===== config.mk =====
export PLATFORM = ihp-sg13g2
export DESIGN_NAME = led_btn_mmio_flat
export DESIGN_NICKNAME = d
export VERILOG_FILES = /design/src/rtl/led_btn_mmio_if.sv /design/src/rtl/led_btn_mmio.sv /design/src/flat_wrapper.sv
export SDC_FILE = /design/constraint.sdc
export NUM_CORES = 1
export LEC_CHECK = 0
export BUFFER_PORTS_ARGS = -buffer_cell sg13g2_buf_2
export CAP_MARGIN = 20
export CORE_UTILIZATION = 52
export DETAILED_ROUTE_END_ITERATION = 10
export PLACE_DENSITY = 0.82
export REMOVE_ABC_BUFFERS = 1
export SLEW_MARGIN = 10
export SYNTH_ARGS = -nofsm -noshare
export SYNTH_HDL_FRONTEND = slang
export SYNTH_SLANG_ARGS = --single-unit
export TNS_END_PERCENT = 5

===== constraint.sdc =====
create_clock -name clk -period 2.06 [get_ports clk]
set_clock_uncertainty 0.2 [all_clocks]
set_input_delay 0.412 -clock clk [delete_from_list [all_inputs] [get_ports clk]]
set_output_delay 0.412 -clock clk [all_outputs]
set_load 0.02 [all_outputs]

===== src/rtl/led_btn_mmio_if.sv =====
// led_btn_mmio_if -- load/store bus between a core and the LED/button block.
//   addr   : byte address from the core
//   wdata  : store data
//   wr_en  : one-cycle store request
//   rd_en  : one-cycle load request
//   rdata  : load data, nonzero only alongside ready
//   ready  : one-cycle completion pulse
interface led_btn_mmio_if;
    logic [31:0] addr;
    logic [31:0] wdata;
    logic        wr_en;
    logic        rd_en;
    logic [31:0] rdata;
    logic        ready;

    modport master (
        output addr, wdata, wr_en, rd_en,
        input  rdata, ready
    );

    modport slave (
        input  addr, wdata, wr_en, rd_en,
        output rdata, ready
    );
endinterface


===== src/rtl/led_btn_mmio.sv =====
// led_btn_mmio -- memory-mapped LED register plus debounced push buttons with
// sticky rising-edge flags and a level interrupt.
//   clk   : sole clock, rising edge
//   rst   : synchronous, active-high reset
//   bus   : load/store slave port (addr, wdata, wr_en, rd_en, rdata, ready)
//   btn   : raw asynchronous button levels
//   leds  : LED register contents
//   irq   : |(EDGE & IRQ_EN)
// Register window (addr[3:2]): 0 LED, 1 BTN (RO), 2 EDGE (W1C), 3 IRQ_EN.
//
// state   | meaning
// --------+-----------------------------------------------------------
// ST_IDLE | waiting for an in-range request
// ST_RESP | ready high for one cycle, rdata holds the sampled load data
module led_btn_mmio #(
    parameter logic [31:0] BASE_ADDR       = 32'h0000_1000,
    parameter int unsigned DEBOUNCE_CYCLES = 4
) (
    input  logic                 clk,
    input  logic                 rst,
    led_btn_mmio_if.slave        bus,
    input  logic [3:0]           btn,
    output logic [7:0]           leds,
    output logic                 irq
);

    typedef enum logic {ST_IDLE, ST_RESP} state_t;

    localparam logic [7:0] DB_TC = 8'(DEBOUNCE_CYCLES);

    state_t          state_q, state_d;
    logic [7:0]      led_q, led_d;
    logic [3:0]      irq_en_q, irq_en_d;
    logic [3:0]      edge_q, edge_d;
    logic [3:0]      stable_q, stable_d;
    logic [3:0]      sync1_q, sync1_d;
    logic [3:0]      sync2_q, sync2_d;
    logic [3:0][7:0] cnt_q, cnt_d;
    logic [31:0]     rdata_q, rdata_d;

    logic            in_range;
    logic            accept;
    logic [3:0]      rise;
    logic [3:0]      w1c;
    logic            unused_ok;

    assign unused_ok = ^{bus.addr[1:0], bus.wdata[31:8]};

    always_comb begin
        state_d  = state_q;
        led_d    = led_q;
        irq_en_d = irq_en_q;
        stable_d = stable_q;
        cnt_d    = cnt_q;
        rdata_d  = '0;
        w1c      = '0;
        sync1_d  = btn;
        sync2_d  = sync1_q;

        in_range = (bus.addr[31:4] == BASE_ADDR[31:4]);
        accept   = (state_q == ST_IDLE) && (bus.wr_en || bus.rd_en) && in_range;

        case (state_q)
            ST_IDLE: if (accept) state_d = ST_RESP;
            ST_RESP: state_d = ST_IDLE;
            default: state_d = ST_IDLE;
        endcase

        for (int i = 0; i < 4; i++) begin
            if (sync2_q[i] == stable_q[i]) begin
                cnt_d[i] = '0;
            end else if (cnt_q[i] + 8'd1 == DB_TC) begin
                stable_d[i] = sync2_q[i];
                cnt_d[i]    = '0;
            end else begin
                cnt_d[i] = cnt_q[i] + 8'd1;
            end
        end
        rise = stable_d & ~stable_q;

        // A simultaneous write and read is a write; rdata stays 0 for it.
        if (accept && bus.wr_en) begin
            case (bus.addr[3:2])
                2'd0:    led_d    = bus.wdata[7:0];
                2'd2:    w1c      = bus.wdata[3:0];
                2'd3:    irq_en_d = bus.wdata[3:0];
                default: ;
            endcase
        end else if (accept) begin
            case (bus.addr[3:2])
                2'd0:    rdata_d = {24'd0, led_q};
                2'd1:    rdata_d = {28'd0, stable_q};
                2'd2:    rdata_d = {28'd0, edge_q};
                default: rdata_d = {28'd0, irq_en_q};
            endcase
        end

        // A new rising edge beats a clear of the same bit.
        edge_d = (edge_q & ~w1c) | rise;
    end

    always_ff @(posedge clk) begin
        if (rst) begin
            state_q  <= ST_IDLE;
            led_q    <= '0;
            irq_en_q <= '0;
            edge_q   <= '0;
            stable_q <= '0;
            sync1_q  <= '0;
            sync2_q  <= '0;
            cnt_q    <= '0;
            rdata_q  <= '0;
        end else begin
            state_q  <= state_d;
            led_q    <= led_d;
            irq_en_q <= irq_en_d;
            edge_q   <= edge_d;
            stable_q <= stable_d;
            sync1_q  <= sync1_d;
            sync2_q  <= sync2_d;
            cnt_q    <= cnt_d;
            rdata_q  <= rdata_d;
        end
    end

    assign bus.ready = (state_q == ST_RESP);
    assign bus.rdata = rdata_q;
    assign leds      = led_q;
    assign irq       = |(edge_q & irq_en_q);

endmodule


===== src/flat_wrapper.sv =====
// flat-port wrapper written by rule: the top's interface ports become plain ports
module led_btn_mmio_flat 
#(
    parameter logic [31:0] BASE_ADDR       = 32'h0000_1000,
    parameter int unsigned DEBOUNCE_CYCLES = 4
)
  (clk, rst, btn, leds, irq, bus_addr, bus_wdata, bus_wr_en, bus_rd_en, bus_rdata, bus_ready);
  led_btn_mmio_if bus_i ();
  input  logic clk;
  input  logic rst;
  input  logic [3:0] btn;
  output logic [7:0] leds;
  output logic irq;
  input wire logic [$bits(bus_i.addr)-1:0] bus_addr;
  input wire logic [$bits(bus_i.wdata)-1:0] bus_wdata;
  input wire logic [$bits(bus_i.wr_en)-1:0] bus_wr_en;
  input wire logic [$bits(bus_i.rd_en)-1:0] bus_rd_en;
  output wire logic [$bits(bus_i.rdata)-1:0] bus_rdata;
  output wire logic [$bits(bus_i.ready)-1:0] bus_ready;
  assign bus_i.addr = bus_addr;
  assign bus_i.wdata = bus_wdata;
  assign bus_i.wr_en = bus_wr_en;
  assign bus_i.rd_en = bus_rd_en;
  assign bus_rdata = bus_i.rdata;
  assign bus_ready = bus_i.ready;
  led_btn_mmio #(.BASE_ADDR(BASE_ADDR), .DEBOUNCE_CYCLES(DEBOUNCE_CYCLES)) u_core (.clk(clk), .rst(rst), .bus(bus_i), .btn(btn), .leds(leds), .irq(irq));
endmodule

==> impl_metrics.ini <==
[grt]
first_global_vias = 2541
grt_start_max_net_pins = 17
grt_overflow_total = 0
gr-usage-all-layers_pct = 6.84
grt_pass1_wl_microns = 15400
grt_antenna_before_repair = 0

[placement]
place_area_sq_um = 7140
dpl.hpwl_microns = 7890
pre_cts_ws_ns = 0.231
io_buffers = 63
gp_congestion = 0.526
post-place-cells = 449

[sta]
setup_viol = 0
slew_headroom_pct = 87.5
timing.hold.ws_ns = 0.0318
setup_ws_ns = 0.550
drv_fanout = 1
finalCritPeriodShare_pct = 73.3
hold_viol = 0
rsz0062_at_grt = false
setup_tns_ns = 0
min_period_ns = 1.51
worstMarginPinSlew_ns = 0.313
fmax_ghz = 0.662
slew_violations = 0

[floorplanning]
num_tap_cells = 0
die_h_microns = 143
row_count = 28
core_area_sq_um = 11400
die_width_microns = 143
dieArea_sq_um = 20400
initial_utilization_pct = 53.3
pin_count = 114

[cells_and_area]
final_cell_mix = dfrbpq_1 (69), tiehi (69), buf_2 (63), nor2_1 (40), nor2b_1 (35)
final_cells = 479
nets = 542
syn2layout_area_growth_pct = 25.8
stdcell_area_sq_um = 7630
diodes = 0
n_fill_cell = 536
fin_util_pct = 67.0
multi_input_area_sq_um = 2420
drive_gt1_share_pct = 18.0
seqCellArea_sq_um = 3380

[run]
cap_viol_max_count = 0

[worst_setup_path]
arrival_ns = 1.52
endpoint_kind = flop
crit_path_start_kind = input pin
setup.worst_path.class = input pin to flop
required_ns = 2.07
r2r_cells = 5
worstPathMaxFanout = 8

[routing]
wl_metal4_microns = 191
wl_metal3_microns = 4560
drt_pass1_iterations = 6
wl_metal2_microns = 5140
antenna_left = 0
wirelength_microns = 9890
vias = 2436
drtIter0Drc = 83
vias_per_cell = 5.09
wl_per_cell_microns = 20.7
drc = 0

[worst_hold_path]
whs_path_depth = 2
hold_path_class = input pin to flop

[clock_tree]
clk_latency_ns = 0.33
cts_tree = done
cts_setup_buffers = 0
clockBufferDepth = 2
path_clk_slew_ns = 0.03
cts-root-buf = buf_4
cts_buffers = 17
htree_levels = 4
clock-sinks = 69

[synthesis]
synth_area_sq_um = 6060
ys_seq_elements = 69
synthCells = 316
avgSynthCellArea_sq_um = 19.2
synth.distinct_cells = 27
synth_seq_area_share_pct = 55.8
yosys_warnings = 1

[status]
outcome = finished with violations
violations = fanout limit

[power]
ir_drop_v = 0.00303
total_power_mw = 2.91
p_per_area_nw_per_um2 = 382
power.leakage_nw = 277
==> critical path, stage by stage <==
cell	delay, ns
buf_2	0.06
nor4_1	0.19
nand2_1	0.20
nor4_2	0.16
buf_1	0.28
mux2_1	0.22
==> routing by layer <==
metal | part of all wire, % | global-route usage [%]
Metal4 | 1.9 | 0.205
Metal5 | 0 | 0
Metal2 | 52 | 16.8
Metal3 | 46 | 11.0
==> state kept, by name (all words and copies together) (netlist names) <==
register,count
u_core.irq_en_q,4
u_core.cnt_q,32
u_core.stable_q,4
u_core.edge_q,4
u_core.sync1_q,4
u_core.bus.rdata,8
u_core.sync2_q,4
u_core.leds,8
u_core.bus.ready,1
==> cell usage after synthesis <==
master	count	share of area [%]
nor3_2	1	0.27
xor2_1	16	3.8
nand4_1	10	1.8
xnor2_1	14	3.4
tiehi	1	0.12
nand3b_1	1	0.21
a221oi_1	4	0.96
dfrbpq_1	69	56
nor3_1	3	0.45
buf_1	30	3.6
and4_1	8	1.9
inv_1	5	0.45
nand3_1	9	1.3
o21ai_1	2	0.30
and3_1	4	0.84
a22oi_1	2	0.36
mux2_1	16	4.8
nand2_1	13	1.6
nor4_2	5	1.8
nand2b_1	2	0.30
nor2b_1	35	5.2
nor2_1	40	4.8
nor4_1	7	1.3
mux4_1	4	2.5
and2_1	13	1.9
tielo	1	0.12
or2_1	1	0.15
==> where the power goes <==
| part | switching [mW] | internal, mW |
|---|---|---|
| Sequential | 0.00308 | 1.82 |
| Clock | 0.374 | 0.600 |
| Combinational | 0.0658 | 0.0465 |
==> final timing paths <==
kind | start | to | slack, ns
max | bus_addr[24] | u_core.leds[0]$_SDFFE_PP0P_ | 0.55
min | btn[0] | u_core.sync1_q[0]$_SDFF_PP0_ | 0.03
max reg2reg | u_core.bus.ready$_SDFF_PP0_ | u_core.leds[0]$_SDFFE_PP0P_ | 0.62
min reg2reg | u_core.sync1_q[3]$_SDFF_PP0_ | u_core.sync2_q[3]$_SDFF_PP0_ | 0.06
==> repair_timing <==
action / in CTS / in global routing
hold buffers: 0 / 2
gates resized for setup: 0 / 0
endpoints found under the hold margin: 0 / 2
==> cell families after synthesis <==
logic type | Yosys count | share of synthesized area, %
AO/OA/AOI/OAI | 8 | 1.62
XOR/XNOR | 30 | 7.18
flip-flops | 69 | 55.8
other | 2 | 0.239
AND/OR/NAND/NOR | 152 | 23.9
buffers and inverters | 35 | 4.04
multiplexers | 20 | 7.30
==> area by class of cell <==
type                    count  area share [%]
clock inverters            11           0.785
inverters                   5           0.357
flip-flops and latches     69            44.3
repair buffers             74            8.78
multi-input cells         210            31.8
tie cells                  93            8.85
clock buffers              17            5.14
(Power assumes the default switching activity.)
